$ cat config.mk
export PLATFORM = asap7
export DESIGN_NAME = frame_streamer
export DESIGN_NICKNAME = d
export VERILOG_FILES = /design/src/rtl/frame_streamer_pkg.sv /design/src/rtl/frame_streamer_addr_gen.sv /design/src/rtl/frame_streamer.sv
export SDC_FILE = /design/constraint.sdc
export NUM_CORES = 1
export LEC_CHECK = 0
export ABC_AREA = 0
export BUFFER_PORTS_ARGS = -buffer_cell BUFx2_ASAP7_75t_R
export CORE_ASPECT_RATIO = 1.75
export CORE_MARGIN = 1.2
export CORE_UTILIZATION = 35
export CORNER = BC
export CTS_BUF_LIST = BUFx4_ASAP7_75t_R
export CTS_CLUSTER_DIAMETER = 5
export DETAILED_ROUTE_END_ITERATION = 6
export PLACE_DENSITY = 0.56
export SYNTH_ARGS = -nofsm -noshare
export SYNTH_HDL_FRONTEND = slang
export SYNTH_HIERARCHICAL = 1
export SYNTH_MINIMUM_KEEP_SIZE = 0
export SYNTH_SLANG_ARGS = --single-unit
$ cat constraint.sdc
# times in ps, capacitances in fF
create_clock -name i_clk -period 575 [get_ports i_clk]
set_clock_uncertainty 5 [all_clocks]
set_input_delay 0 -clock i_clk [delete_from_list [all_inputs] [get_ports i_clk]]
set_output_delay 0 -clock i_clk [all_outputs]
set_load 0.5 [all_outputs]
$ cat src/rtl/frame_streamer_pkg.sv
// Shared types and helpers for the frame_streamer sequencer.
package frame_streamer_pkg;

    typedef enum logic [1:0] {
        ST_IDLE     = 2'd0,
        ST_STREAM   = 2'd1,
        ST_WAIT_RDY = 2'd2
    } state_e;

    // $clog2 that never yields a zero-width field (1 pixel / 1 frame geometries)
    function automatic int clog2_min1(input int value);
        return ($clog2(value) < 1) ? 1 : $clog2(value);
    endfunction

endpackage

$ cat src/rtl/frame_streamer_addr_gen.sv
// Pixel address and frame index counters for frame_streamer, with end-of-frame
// and end-of-sequence flags. Both counters wrap to 0 on their last value.
module frame_streamer_addr_gen
    import frame_streamer_pkg::*;
#(
    parameter int NUM_PIX    = 307200,
    parameter int NUM_FRAMES = 3,
    parameter int ADDR_W     = clog2_min1(NUM_PIX),
    parameter int FIDX_W     = clog2_min1(NUM_FRAMES)
) (
    input  logic              clk,
    input  logic              rst,
    input  logic              clear,
    input  logic              adv_addr,
    input  logic              adv_frame,
    output logic [ADDR_W-1:0] addr_r,
    output logic [FIDX_W-1:0] frame_r,
    output logic              last_addr_s,
    output logic              last_frame_s
);

    localparam logic [ADDR_W-1:0] LAST_ADDR  = ADDR_W'(NUM_PIX - 1);
    localparam logic [FIDX_W-1:0] LAST_FRAME = FIDX_W'(NUM_FRAMES - 1);

    assign last_addr_s  = (addr_r == LAST_ADDR);
    assign last_frame_s = (frame_r == LAST_FRAME);

    // Linear pixel address, advanced once per issued read
    always_ff @(posedge clk or posedge rst) begin
        if (rst) begin
            addr_r <= {ADDR_W{1'b0}};
        end else if (clear) begin
            addr_r <= {ADDR_W{1'b0}};
        end else if (adv_addr) begin
            addr_r <= last_addr_s ? {ADDR_W{1'b0}} : addr_r + ADDR_W'(1);
        end else begin
            addr_r <= addr_r;
        end
    end

    // Frame index, advanced when the next frame is launched
    always_ff @(posedge clk or posedge rst) begin
        if (rst) begin
            frame_r <= {FIDX_W{1'b0}};
        end else if (clear) begin
            frame_r <= {FIDX_W{1'b0}};
        end else if (adv_frame) begin
            frame_r <= last_frame_s ? {FIDX_W{1'b0}} : frame_r + FIDX_W'(1);
        end else begin
            frame_r <= frame_r;
        end
    end

endmodule

$ cat src/rtl/frame_streamer.sv
// Multi-frame raster pixel source reading from a 1-cycle-latency frame memory.
// Define FRAME_STREAMER_LOOP_EN to restart at frame 0 while i_go is held.
module frame_streamer
    import frame_streamer_pkg::*;
#(
    parameter int WIDTH      = 640,
    parameter int HEIGHT     = 480,
    parameter int NUM_FRAMES = 3,
    parameter int PIX_W      = 8,
    parameter int ADDR_W     = clog2_min1(WIDTH * HEIGHT),
    parameter int FIDX_W     = clog2_min1(NUM_FRAMES)
) (
    input  logic              i_clk,
    input  logic              i_rst,
    input  logic              i_go,
    input  logic              i_pause,
    input  logic              i_ready,
    output logic              o_mem_rd,
    output logic [ADDR_W-1:0] o_mem_addr,
    output logic [FIDX_W-1:0] o_mem_frame,
    input  logic [PIX_W-1:0]  i_mem_data,
    output logic [PIX_W-1:0]  o_pixel,
    output logic              o_valid,
    output logic              o_start,
    output logic              o_frame_end,
    output logic [FIDX_W-1:0] o_frame_idx,
    output logic              o_busy,
    output logic              o_done
);

    state_e              state_r;
    state_e              state_next_s;
    logic                wait_first_r;
    logic                rd_s;
    logic                clear_s;
    logic                adv_frame_s;
    logic                done_s;
    logic                loop_s;
    logic                accept_s;
    logic [ADDR_W-1:0]   addr_s;
    logic [FIDX_W-1:0]   frame_s;
    logic                last_addr_s;
    logic                last_frame_s;
    logic                valid_r;
    logic                start_r;
    logic                end_r;
    logic [FIDX_W-1:0]   fidx_r;
    logic                done_r;

`ifdef FRAME_STREAMER_LOOP_EN
    assign loop_s = i_go;
`else
    assign loop_s = 1'b0;
`endif

    // The first WAIT_RDY cycle has the last pixel still in flight, so i_ready waits
    assign accept_s = (state_r == ST_WAIT_RDY) && !wait_first_r && i_ready;

    frame_streamer_addr_gen #(
        .NUM_PIX    (WIDTH * HEIGHT),
        .NUM_FRAMES (NUM_FRAMES),
        .ADDR_W     (ADDR_W),
        .FIDX_W     (FIDX_W)
    ) u_addr_gen (
        .clk          (i_clk),
        .rst          (i_rst),
        .clear        (clear_s),
        .adv_addr     (rd_s),
        .adv_frame    (adv_frame_s),
        .addr_r       (addr_s),
        .frame_r      (frame_s),
        .last_addr_s  (last_addr_s),
        .last_frame_s (last_frame_s)
    );

    // FSM state register and first-wait-cycle marker
    always_ff @(posedge i_clk or posedge i_rst) begin
        if (i_rst) begin
            state_r      <= ST_IDLE;
            wait_first_r <= 1'b0;
        end else begin
            state_r      <= state_next_s;
            wait_first_r <= (state_r == ST_STREAM) && (state_next_s == ST_WAIT_RDY);
        end
    end

    // FSM next-state decode
    always_comb begin
        state_next_s = state_r;
        case (state_r)
            ST_IDLE: begin
                if (i_go) state_next_s = ST_STREAM;
                else      state_next_s = ST_IDLE;
            end
            ST_STREAM: begin
                if (rd_s && last_addr_s) state_next_s = ST_WAIT_RDY;
                else                     state_next_s = ST_STREAM;
            end
            ST_WAIT_RDY: begin
                if (accept_s) state_next_s = (!last_frame_s || loop_s) ? ST_STREAM : ST_IDLE;
                else          state_next_s = ST_WAIT_RDY;
            end
            default: state_next_s = ST_IDLE;
        endcase
    end

    // FSM output decode: read strobe and counter controls
    always_comb begin
        rd_s        = 1'b0;
        clear_s     = 1'b0;
        adv_frame_s = 1'b0;
        done_s      = 1'b0;
        case (state_r)
            ST_IDLE:   clear_s = i_go;
            ST_STREAM: rd_s    = !i_pause;
            ST_WAIT_RDY: begin
                if (accept_s) begin
                    adv_frame_s = !last_frame_s || loop_s;
                    done_s      = last_frame_s && !loop_s;
                end else begin
                    adv_frame_s = 1'b0;
                    done_s      = 1'b0;
                end
            end
            default: rd_s = 1'b0;
        endcase
    end

    // Output stage aligned with the memory's one-cycle read latency
    always_ff @(posedge i_clk or posedge i_rst) begin
        if (i_rst) begin
            valid_r <= 1'b0;
            start_r <= 1'b0;
            end_r   <= 1'b0;
            fidx_r  <= {FIDX_W{1'b0}};
            done_r  <= 1'b0;
        end else begin
            valid_r <= rd_s;
            start_r <= rd_s && (addr_s == {ADDR_W{1'b0}});
            end_r   <= rd_s && last_addr_s;
            fidx_r  <= frame_s;
            done_r  <= done_s;
        end
    end

    assign o_mem_rd    = rd_s;
    assign o_mem_addr  = addr_s;
    assign o_mem_frame = frame_s;
    assign o_pixel     = valid_r ? i_mem_data : {PIX_W{1'b0}};
    assign o_valid     = valid_r;
    assign o_start     = start_r;
    assign o_frame_end = end_r;
    assign o_frame_idx = fidx_r;
    assign o_busy      = (state_r != ST_IDLE);
    assign o_done      = done_r;

endmodule

Word-level counts from Yosys, hierarchy flattened. Index checks and enable logic that the tools add are counted.

Muxes and demuxes: 18. Bitwise operators: 0. $lt $le $gt $ge: 0. Div/mod/pow operators: 0. Shifts and indexed selects: 0. $mul: 0. Reductions and logical operators: 13. Equal/unequal tests: 5. $add $sub $neg: 2.

Operators by type and width (number): 19-bit two-way mux (3); 19-bit by 1-bit adder with 19-bit output, second input constant (1); 19-bit == test, second input constant (1); 19-bit logical NOT (1); 2-bit two-way mux (5); 1-bit two-way mux (8); 8-bit two-way mux (1); 2-bit == test, second input constant (3); 2-bit one-hot mux with 3 select lines (1); 2-bit nonzero test (3); 1-bit logical AND (5); 1-bit logical NOT (3); 2-bit by 1-bit adder with 2-bit output, second input constant (1); 2-bit by 1-bit == test with 1-bit output, second input constant (1); 2-bit logical NOT (1).

Bits in registers: 30. Memory bits (read-only): 0. Bits in latches: 0. Output and inout bits: 37. Word-level logic and storage cells: 47. Memory bits (writable): 0. Memories: 0.

Depth between registers and ports, before layout. Gate-level depths: netlist of the first run.

Depth after elaboration: 7. Mapped depth: 7.

Modules after synthesis. Netlist of the first run, hierarchy kept.

Modules (own cells, without submodules): frame_streamer_addr_gen (area each 17.161 sq um, cells each 124, times used 1); frame_streamer (area each 6.430 sq um, cells each 48, times used 1).

Least setup slack after synthesis of the first run. No wires, ideal clock.

Path kind: flip-flop to flip-flop. Start: register state_r[0]. End: register u_addr_gen.addr_r[13]. Data required time: 555.4 ps. Path slack: 364.7 ps. Path buffers: 1. Arrival: 190.7 ps. Stages on the path, launching flop included: 8. Cells stage by stage: DFFASRHQNx1 BUFx6f INVx1 AND3x4 NOR2x1 OR5x1 XNOR2x2 AND2x2.

Cells in the longest elaborated chain, start to end: 3.

Ends and longest elaborated chain: start: declaration (RTL line frame_streamer.sv:31) `state_e state_r;`; start signal: assignment (RTL line frame_streamer.sv:82) `state_r <= state_next_s;`; 2-bit by 1-bit == test with 1-bit output (RTL line frame_streamer.sv:113) `case (state_r)`; 1-bit two-way mux (RTL line frame_streamer.sv:113); via o_mem_rd (RTL line frame_streamer.sv:18) `output logic o_mem_rd,`; 2-bit nonzero test (no source line); end signal: assignment (RTL line frame_streamer_addr_gen.sv:33) `addr_r <= {ADDR_W{1'b0}};`; end signal: assignment (RTL line frame_streamer_addr_gen.sv:35) `addr_r <= last_addr_s ? {ADDR_W{1'b0}} : addr_r + ADDR_W'(1);`; end signal: assignment (RTL line frame_streamer_addr_gen.sv:37) `addr_r <= addr_r;`; end: declaration (RTL line frame_streamer_addr_gen.sv:16) `output logic [ADDR_W-1:0] addr_r,`.

The timed path passes the listed nets, and every way through them passes these cells. A chain may end at the register's enable or synchronous reset.

Worst setup path after layout of the first run.
Start: register state_r[0]. End: register u_addr_gen.addr_r[13].

Cells in the longest elaborated chain, start to end: 3.

Ends and longest elaborated chain (RTL line): 2-bit by 1-bit == test with 1-bit output or 2-bit logical NOT (tied branches) (frame_streamer.sv:113); 1-bit two-way mux (frame_streamer.sv:113); 2-bit nonzero test (no source line) or 19-bit two-way mux (tied branches).

Several ways; a longest one is shown, not always the timed one.

==> metrics, run 1 <==
outcome=finished, final reports clean; cells after synthesis=roughly 170; Final min period=around 230 ps; first-pass GRT wire length=just under 900 um; Via-to-Cell Ratio=between 5 and 6; num ports=50; WHS Path Cells=5; post-synthesis compound-gate area fraction=a little over a tenth; Max clock buf depth=2; DIE HEIGHT=between 10 and 15 um; GPL Wtd Cong=slightly above 0.5; critical path data required time=around 600 ps; VDD IR max=just under 2 mV; Slew HR=56.9%; largest family of logic cells by synthesized area=simple AND/OR/NAND/NOR gates; total core area=~65 um2; CTS buffer count=5; Lkg Pwr=~15 nW; Residual DRC=0; IO Port Bufs=between 40 and 50; post-synthesis async set-or-reset flop share=between 90% and 100%; Post-Syn Area per Cell=between 0.1 and 0.15 um2; worst slew pin tran=~140 ps; start of the worst register-to-register path=state_r[0]; post-cts resize count=0; CTS tree=built; Filler cells=between 300 and 400; #FFs+latches synth=29; DIE AREA=114 um2; Layout area overhead=34.2%; hold endpoint=o_start; largest net degree at the start of global routing=22; Final Hold Fails=0; clk sinks=29; worst-skew pair later-pin latency=approximately 40 ps; Worst setup SP type=flip-flop; Cell variety after synth=28; Buf+Inv Stages, Crit Path=1; Slowest-stage cell, CP=DFFASRHQNx1; vias in the first global route=~1800; Worst R2R Setup Slack=345 ps; worst hold start=i_pause; maxcap violations=0; CP top delay family=simple AND/OR/NAND/NOR gates; CP max stage delay=about 60 ps; sequential area share after synthesis=46.6%; synth warn=33; RSZ-0062 raised after global routing=false; FF+latch area=around 11 um2; Setup CP Type=flip-flop to flip-flop; R2R cell count=6; final wirelength=about 540 um; PwrDens=between 7000 and 8000 mW/mm2; Antenna Nets Post-Route=0; Multi-input gate area=10.4 um2; Initial Utilization=around 36%; TNS Setup=0 ps; cell area after synthesis=23.6 um2; CTS H-Tree Depth=2; root buffer cell=BUFx4; GRT Total Usage=slightly above 6%; core occupancy in the finished layout=approximately 49%; Die Width=8.61 um; DRT iter0 DRCs=12; ys flop type=DFFASRHQNx1; Worst Path Max Fanout=10; diodes inserted=0; drt wl/cell=~1.6 um; XOR/XNOR share of the synthesized area=~4%; routed vias=1850; total gr overflow=0; DRT Pass-1 Iters=2; Worst-path clk slew=~13 ps; Critical R2R Capture=u_addr_gen/addr_r[13]; final setup fails=0; Nets=roughly 280; layout cell share with drive strength beyond 1=between 30% and 40%; fraction of the mapped netlist area in adder cells=0%; max-slew violation count=0; Fmax=about 4300 MHz; HP Class=primary input to flip-flop; Data arrival, critical path=approximately 250 ps; Detailed Place HPWL=between 400 and 500 um; Final Cycle Share=about two fifths; Critical Path Sink Type=flip-flop; crit-path cells=INVx1, AND3x4, NOR2x1, OR5x1, XNOR2x2, AND2x2; Simple-Gate Fraction of Synth Area=between 20 and 30%; # rows=39
## worst min-delay path: stages
cell	delay [ps]
BUFx2	10
BUFx2	13
BUFx2	13
OR4x1	13
NOR3x1	10
## kinds of logic after synthesis
family                 count (synthesis)
flip-flops                            29
XOR/XNOR                               6
AO/OA/AOI/OAI                         22
AND/OR/NAND/NOR                       72
other                                  2
buffers and inverters                 41
## stage by stage
step / instance area (um2) / setup slack (ps) / total power (W) / hold WS [ps] / instances
2_1_floorplan: 24.8 / 365 / 0.000151 / -7.73 / 199
3_5_place_dp: 30.2 / 347 / 0.000177 / 6.40 / 322
5_1_grt: 31.7 / 340 / 0.000235 / 2.00 / 340
4_1_cts: 31.7 / 346 / 0.000228 / 1.29 / 340
3_3_place_gp: 30.2 / 349 / 0.000176 / 6.39 / 322
6_report: 31.7 / 345 / 0.000226 / 2.15 / 340
## sequential cells by signal, summed over array words and instances (netlist names)
register            flops
o_frame_idx             2
o_valid                 1
wait_first_r            1
o_start                 1
u_addr_gen/frame_r      2
state_r                 2
o_done                  1
u_addr_gen/addr_r      19
## metal layers
metal / wire [um] / vias to the layer above / global-route usage [%]
M1: - / 720 / -
M2: 187 / 1014 / 11.3
M3: 293 / 90 / 13.6
M4: 36 / 26 / 2.43
M5: 24 / 0 / 2.69
M6: 0 / 0 / 0
M7: 0 / - / 0
## where the power goes
group,total (W),leakage [nW],internal (W),switching [W]
clock,0.0000499,0.489,0.0000254,0.0000245
sequential,0.0000941,3.21,0.0000762,0.0000179
combinational,0.0000820,11.5,0.0000462,0.0000358
total,0.000226,15.2,0.000148,0.0000782
## synth_stat cells, types with 3 or more instances
cell	number	area, um2
DFFASRHQNx1	29	11.0
OR5x1	6	0.700
OAI21x1	10	1.17
INVx1	36	1.57
NAND2x1	4	0.350
AND2x2	15	1.31
OR4x1	11	1.12
AO21x1	3	0.262
XNOR2x2	6	0.962
AND3x1	12	1.05
OR3x1	9	0.787
OR2x2	4	0.350
NOR2x1	5	0.437
## final cells by class
class	instances	share of cell area (%)
sequential	29	34.7
multi-input combinational	100	33.0
timing repair buffer	60	13.8
tap	78	7.19
inverter	37	5.16
tie	29	4.01
clock buffer	6	1.93
clock inverter	1	0.184
## layout by cell type, fill, tap and decap left out
cell type and count:
INVx2 2, AO32x1 1, XNOR2x2 6, BUFx4 6, OR5x1 6, TIEHIx1 29
OR4x1 11, AND2x2 15, OR2x4 1, OAI21x1 10, AND3x1 12, AND3x4 1
OR2x2 4, OA31x2 1, NOR2x1 5, OR4x2 1, NAND2x1 4, DFFASRHQNx1 29
AND5x1 2, OA21x2 2, AO21x1 3, AOI21x1 2, INVx1 36, NOR3x1 1
BUFx2 60, AO21x2 1, OR3x1 9, OA211x2 2
## worst max path at each step
stage,startpoint,endpoint,slack [ps],cells past startpoint
floorplan,state_r[0],u_addr_gen/addr_r[13],365,7
global placement,state_r[0],u_addr_gen/addr_r[13],349,6
detailed placement,state_r[0],u_addr_gen/addr_r[13],347,6
CTS,state_r[0],u_addr_gen/addr_r[13],346,6
global route,state_r[0],u_addr_gen/addr_r[13],340,6
finish,state_r[0],u_addr_gen/addr_r[13],345,6
## repair_timing
action,4_1_cts,5_1_grt
hold buffers,11,0
setup buffers,0,0
hold endpoints to repair,36,0
Power figures use the tool's default switching activity.
==> run 2, diff against run 1 <==
--- a/config.mk
+++ b/config.mk
@@ -5,7 +5,7 @@
 export SDC_FILE = /design/constraint.sdc
 export NUM_CORES = 1
 export LEC_CHECK = 0
-export ABC_AREA = 0
+export ABC_AREA = 1
 export BUFFER_PORTS_ARGS = -buffer_cell BUFx2_ASAP7_75t_R
 export CORE_ASPECT_RATIO = 1.75
 export CORE_MARGIN = 1.2
@@ -14,7 +14,7 @@
 export CTS_BUF_LIST = BUFx4_ASAP7_75t_R
 export CTS_CLUSTER_DIAMETER = 5
 export DETAILED_ROUTE_END_ITERATION = 6
-export PLACE_DENSITY = 0.56
+export PLACE_DENSITY = 0.55
 export SYNTH_ARGS = -nofsm -noshare
 export SYNTH_HDL_FRONTEND = slang
 export SYNTH_HIERARCHICAL = 1
==> constraint.sdc (replaced) <==
# times in ps, capacitances in fF
create_clock -name i_clk -period 230 [get_ports i_clk]
set_clock_uncertainty 5 [all_clocks]
set_input_delay 0 -clock i_clk [delete_from_list [all_inputs] [get_ports i_clk]]
set_output_delay 0 -clock i_clk [all_outputs]
set_load 0.5 [all_outputs]
==> run 2 against run 1 <==
- non-clock buffer count up 1
- synthesized cell count up 26%
- total power up 140%
- final cell count up 16%
- worst setup slack worse by 330 ps
- worst hold slack better by 1.1 ps
- sequential power up 130%
- critical path depth up 3
- global-route usage down 0.32 points
- die area up 14%
- wire length up 7.6%
- largest power group unchanged
==> metrics, run 2 <==
PwrDens=14800 mW/mm2 (+110%); DRT M2 WL=193 um (+3.2%); cell area after synthesis=27.9 um2 (+18%); commonest non-fill, non-tap cell in the layout=BUFx2; Post-Syn Area per Cell=0.129 um2 (-5.8%); M4 Routed Length=42 um (+17%); GPL Wtd Cong=0.496 (-4.6%); CP top delay family=simple AND/OR/NAND/NOR gates; worst-skew pair later-pin latency=41 ps (about the same); root buffer cell=BUFx4; routed wl M3=320 um (+9.2%); VDD IR max=3.26 mV (+65%); Final Cycle Share=95.6% (+56 points); GRT Total Usage=5.85% (-0.32 points); TNS Setup=0 ps (unchanged); Slew HR=58.4% (+1.5 points); Final Hold Fails=0 (unchanged); top-count cell post-synth=INVx1; Slowest-stage cell, CP=DFFASRHQNx1; critical path data required time=254 ps (-344 ps); #FFs+latches synth=29 (unchanged); synth warn=33 (unchanged); Filler cells=476 (+24%); crit-path cells=INVx4, NAND3x2, INVx4, NOR2x2, INVx4, NAND3x2, NOR2x2, AND2x2, NOR2x2; total core area=77.7 um2 (+20%); Worst-path clk slew=14 ps (about the same); clk sinks=29 (unchanged); final setup fails=0 (unchanged); Int Power=0.000335 W (+130%); combinational share of power=38.0% (+1.7 points); Synth area leaders=DFFASRHQNx1, NOR2x1, AND2x2; final wirelength=582 um (+7.6%); Worst setup SP type=flip-flop; CP max stage delay=61 ps (+2 ps); DIE AREA=130 um2 (+14%); Buf+Inv Stages, Crit Path=3 (+2); Post-CTS Setup Bufs=0 (unchanged); Critical Path Sink Type=flip-flop; ys flop type=DFFASRHQNx1; Residual DRC=0 (unchanged); Max Used Layer=M5; Post-Place Setup Slack=13.3 ps (-333 ps); CTS buffer count=5 (unchanged); sequential power share=39.1% (-2.5 points); Largest Register=u_addr_gen/addr_r; post-cts resize count=0 (unchanged); layout cell share with drive strength beyond 1=38.1% (-0.87 points); Max clock buf depth=2 (unchanged); CTS H-Tree Depth=2 (unchanged); DRT Pass-1 Iters=2 (unchanged); PnR worst setup slack=10.2 ps (-335 ps); Nets=322 (+17%); RSZ-0062 raised after global routing=false; total gr overflow=0 (unchanged); largest net degree at the start of global routing=22 (unchanged); Layout area overhead=31.3%; Post-CTS Hold Buffers=8 (-3); routed vias=2031 (+9.8%); # rows=43 (+10%); commonest cells in the synthesized netlist=INVx1, NOR2x1, DFFASRHQNx1; Data arrival, critical path=243 ps (-10 ps); area share of the largest cell type after synthesis=39.4% (-7.2 points); diodes inserted=0 (unchanged); Cell variety after synth=29 (+3.6%); worst slew pin tran=133 ps (-4.69 ps); clock share of power=22.8% (+0.7 points); max-slew violation count=0 (unchanged); Detailed Place HPWL=490 um (+14%); Setup CP Type=flip-flop to flip-flop; max reg flops=19 (unchanged); Worst Path Max Fanout=7 (-3); Lkg Pwr=19.9 nW (+31%); NetSw=0.000208 W (+170%); Via-to-Cell Ratio=5.13 (-5.7%); post-synthesis async set-or-reset flop share=100% (unchanged); outcome=finished, final reports clean; drt wl/cell=1.47 um (-7.6%); commonest non-fill, non-tap cells in the layout=BUFx2, INVx1, NOR2x1; Final min period=220 ps (-10.5 ps); num ports=50 (unchanged); maxcap violations=0 (unchanged); Fmax=4550 MHz (+4.8%); CTS tree=built; Die Width=9.15 um (+6.3%); DIE HEIGHT=14.2 um (+7.1%); DRT iter0 DRCs=43 (+31); vias in the first global route=2004 (+13%); Sw Ratio=38.3% (+3.6 points); cells after synthesis=216 (+26%); HP Class=primary input to flip-flop; Antenna Nets Post-Route=0 (unchanged); first-pass GRT wire length=955 um (+8.3%); sequential area share after synthesis=39.4% (-7.2 points); IO Port Bufs=49 (unchanged); Initial Utilization=35.9% (-0.51 points); leading area contributor after synthesis=DFFASRHQNx1
-- run 2: changes by cell type in the layout (fill, tap and decap cells not counted), moves of 6 or more --
cell	change
NOR2x1	+25
NAND2x1	+13
OR4x1	-11
AOI21x1	+9
NOR2x2	+9
OR3x1	-9
AND2x2	+7
AO21x1	+7
OR5x1	-6
XNOR2x2	-6
-- run 2: worst paths after layout --
path / to / start / slack, ps / cells after the start
min in group asynchronous: o_frame_idx[0] / i_rst / 4 / 6
worst min-delay path: u_addr_gen/addr_r[0] / i_go / 3 / 5
worst max-delay path: u_addr_gen/addr_r[12] / state_r[0] / 10 / 9
worst min register to register: o_frame_idx[0] / u_addr_gen/frame_r[0] / 34 / 1
max in group asynchronous: u_addr_gen/addr_r[4] / i_rst / 187 / 4
worst max register to register: u_addr_gen/addr_r[12] / state_r[0] / 10 / 9
-- run 2: per-layer routing --
metal  up-vias  GRT usage, %
M7           -             0
M6           0             0
M5           0          2.47
M4          27          2.11
M3          87          13.6
M2        1098          10.1
M1         819             -
-- run 2: worst register-to-register path, stage delays in order (launching register included) --
cell and delay [ps]:
DFFASRHQNx1 61, INVx4 12, NAND3x2 16, INVx4 13, NOR2x2 20, INVx4 17, NAND3x2 21, NOR2x2 15
AND2x2 21, NOR2x2 7
-- run 2: final cells by class --
class                           instances  area [um2]  area share (%)
Timing Repair Buffer                   61        4.51            12.3
Tap cell                               86        2.51            6.85
Clock inverter                          3       0.175           0.478
Inverter                               44        2.10            5.73
Clock buffer                            5       0.510            1.39
Sequential cell                        29        11.0            30.0
Multi-Input combinational cell        139        14.6            39.7
Tie cell                               29        1.27            3.46
-- run 2: cell families (layout without fill, tap and decap cells) --
logic type	Yosys count	count (layout)	share of synthesized area [%]
flip-flops	29	29	39.4
AND/OR/NAND/NOR	105	105	38.9
buffers and inverters	46	113	8.31
other	2	29	0.314
AO/OA/AOI/OAI	34	34	13.0
-- run 2: metrics by stage --
step | std cells | hold WS (ps) | util [%] | cell area, um2 | power [W]
after global placement | 380 | 5.76 | 45.5 | 35.3 | 0.000423
after floorplan | 243 | -7.73 | - | 29.1 | 0.000365
after global routing | 396 | 4.06 | 47.1 | 36.6 | 0.000567
after detailed placement | 380 | 6.20 | 45.5 | 35.3 | 0.000422
final | 396 | 3.22 | 47.1 | 36.6 | 0.000543
after CTS | 396 | 2.93 | 47.1 | 36.6 | 0.000550
-- run 2: power by group through the flow --
stage               combinational, W  sequential, W  clock [W]
CTS                         0.000210       0.000212   0.000128
floorplan                   0.000151       0.000214          0
global placement            0.000207       0.000216          0
detailed placement          0.000206       0.000216          0
finish                      0.000206       0.000212   0.000124
global route                0.000221       0.000214   0.000133
==> run 3, diff against run 2 <==
--- a/config.mk
+++ b/config.mk
@@ -5,7 +5,6 @@
 export SDC_FILE = /design/constraint.sdc
 export NUM_CORES = 1
 export LEC_CHECK = 0
-export ABC_AREA = 1
 export BUFFER_PORTS_ARGS = -buffer_cell BUFx2_ASAP7_75t_R
 export CORE_ASPECT_RATIO = 1.75
 export CORE_MARGIN = 1.2
@@ -14,7 +13,7 @@
 export CTS_BUF_LIST = BUFx4_ASAP7_75t_R
 export CTS_CLUSTER_DIAMETER = 5
 export DETAILED_ROUTE_END_ITERATION = 6
-export PLACE_DENSITY = 0.55
+export PLACE_DENSITY = 0.56
 export SYNTH_ARGS = -nofsm -noshare
 export SYNTH_HDL_FRONTEND = slang
 export SYNTH_HIERARCHICAL = 1
==> run 3 against run 2 <==
- combinational power rose by 17%
- sequential power is 5% higher
- final cell count decreased by 12%
- worst setup slack better by 4.5 ps
- critical endpoint is now u_addr_gen/addr_r[15]
- largest power group is now combinational cells
- wire length shrank 6.0%
- utilization rose by 2.8 points
==> metrics, run 3 (synthesis gave the netlist of run 1 again) <==
clk sinks=29 (unchanged); final setup fails=0 (unchanged); DRT Pass-1 Iters=2 (unchanged); maxcap violations=0 (unchanged); Fmax=4640 MHz (+2.1%); max reg flops=19 (unchanged); commonest non-fill, non-tap cells in the layout=BUFx2, INVx1, DFFASRHQNx1, TIEHIx1, AND2x2; Setup CP Type=flip-flop to flip-flop; fin area=32.4 um2 (-12%); Top cell by count, worst path=INVx1; IO Port Bufs=49 (unchanged); FF+latch area=11.0 um2 (unchanged); Die Width=8.61 um (-5.9%); HP Class=primary input to flip-flop; worst slew pin tran=137 ps (+3.55 ps); total core area=64.8 um2 (-17%); diodes inserted=0 (unchanged); total gr overflow=0 (unchanged); Slowest-stage cell, CP=DFFASRHQNx1; TNS Setup=0 ps (unchanged); max-slew violation count=0 (unchanged); sequential power share=37.5% (-1.6 points); CTS buffer count=5 (unchanged); DIE HEIGHT=13.3 um (-6.7%); CTS H-Tree Depth=2 (unchanged); num ports=50 (unchanged); root buffer cell=BUFx4; crit-path cells=INVx1, AND3x4, BUFx3, INVx1, OR4x1, OA31x2, OA211x2; Antenna Nets Post-Route=0 (unchanged); VDD IR max=5.19 mV (+59%); Detailed Place HPWL=431 um (-12%); PwrDens=18300 mW/mm2 (+23%); first-pass GRT wire length=899 um (-5.9%); RSZ-0062 raised after global routing=false; critical path data required time=261 ps (+8 ps); CP max stage delay=53 ps (-8 ps); Max clock buf depth=2 (unchanged); Lkg Pwr=16.0 nW (-20%); Nets=283 (-12%); Via-to-Cell Ratio=5.44 (+6.1%); DIE AREA=114 um2 (-12%); CTS tree=built; Post-CTS Setup Bufs=0 (unchanged); Slew HR=57.3% (-1.1 points); combinational share of power=40.7% (+2.7 points); Critical Path Sink Type=flip-flop; DRT iter0 DRCs=30 (-30%); Final Cycle Share=93.6% (-2.0 points); drt wl/cell=1.57 um (+6.9%); clock share of power=21.7% (-1.1 points); worst-skew pair later-pin latency=40 ps (about the same); Final min period=215 ps (-4.51 ps); Final Hold Fails=0 (unchanged); area post-placement=30.9 um2 (-13%); GRT Total Usage=6.25% (+0.39 points); Filler cells=381 (-20%); Data arrival, critical path=247 ps (+3 ps); Initial Utilization=36.4% (+0.51 points); routed vias=1894 (-6.7%); layout cell share with drive strength beyond 1=40.7% (+2.7 points); # rows=39 (-9.3%); outcome=finished, final reports clean; commonest non-fill, non-tap cell in the layout=BUFx2; GPL Wtd Cong=0.524 (+5.6%); Residual DRC=0 (unchanged); NetSw=0.000204 W (-1.6%); Layout area overhead=37.1%; largest net degree at the start of global routing=22 (unchanged); Worst setup SP type=flip-flop; final wirelength=547 um (-6.0%); Int Power=0.000388 W (+16%); vias in the first global route=1786 (-11%); Multi-input gate area=10.4 um2 (-28%); Worst Path Max Fanout=9 (+2); Largest Register=u_addr_gen/addr_r; Worst-path clk slew=14 ps (about the same); Sw Ratio=34.5% (-3.8 points)
## run 3: cell count changes in the layout (fill, tap and decap cells not counted), sizes merged, moves of 9 or more
cell | previous run | this run
NOR2 | 39 | 5
NAND2 | 19 | 4
OR4 | 0 | 12
AOI21 | 11 | 2
INV | 47 | 38
OR3 | 0 | 9
## run 3: worst paths after layout
path | startpoint | endpoint | slack [ps] | depth (start not counted)
max | state_r[0] | u_addr_gen/addr_r[15] | 15 | 7
min | i_ready | state_r[1] | 1 | 5
min reg2reg | u_addr_gen/addr_r[17] | u_addr_gen/addr_r[17] | 37 | 1
min in group asynchronous | i_rst | o_frame_idx[0] | 4 | 6
max in group asynchronous | i_rst | u_addr_gen/addr_r[3] | 185 | 4
max reg2reg | state_r[0] | u_addr_gen/addr_r[15] | 15 | 7
## run 3: cell type report
cell class              count  share of cell area [%]
multi-input cells         100                    32.3
inverters                  37                    5.05
repair buffers             68                    15.7
flip-flops and latches     29                    34.0
tie cells                  29                    3.92
clock buffers               6                    1.89
well taps                  78                    7.03
clock inverters             1                   0.180
## run 3: power groups by stage
stage	combinational, W	clock [W]	sequential (W)
after floorplan	0.000145	0	0.000232
after global routing	0.000253	0.000138	0.000225
after detailed placement	0.000239	0	0.000225
final	0.000241	0.000129	0.000222
after CTS	0.000243	0.000132	0.000222
after global placement	0.000239	0	0.000226
## run 3: critical path: cells and delay by family (launching register included)
kind	cells	cell delay [ps]
buf+inv	3	49
compound gates	2	51
flops	1	53
simple gates	2	52
## run 3: timing repair
| action | 4_1_cts | 5_1_grt |
|---|---|---|
| hold buffers | 11 | 0 |
| endpoints found under the hold margin | 35 | 0 |
| gates resized for setup | 0 | 0 |
| endpoints found under the setup margin | 0 | 0 |
## run 3: through the flow
stage / hold WS [ps] / instances / util, % / setup WS (ps) / total power (W)
after floorplan: -7.73 / 199 / - / 19.7 / 0.000377
after global placement: 7.02 / 330 / 47.6 / 17.9 / 0.000464
after detailed placement: 6.96 / 330 / 47.6 / 17.2 / 0.000464
after CTS: 0.521 / 348 / 49.9 / 14.6 / 0.000597
after global routing: 1.33 / 348 / 49.9 / 7.48 / 0.000615
final: 1.36 / 348 / 49.9 / 14.7 / 0.000592
## run 3: layer usage
layer  GRT usage [%]  wire [um]  vias up
M1                 -          -      736
M2              11.4        191     1038
M3              13.7        291       97
M4              2.26         35       23
M5              3.05         28        0
M6                 0          0        0
M7                 0          0        -
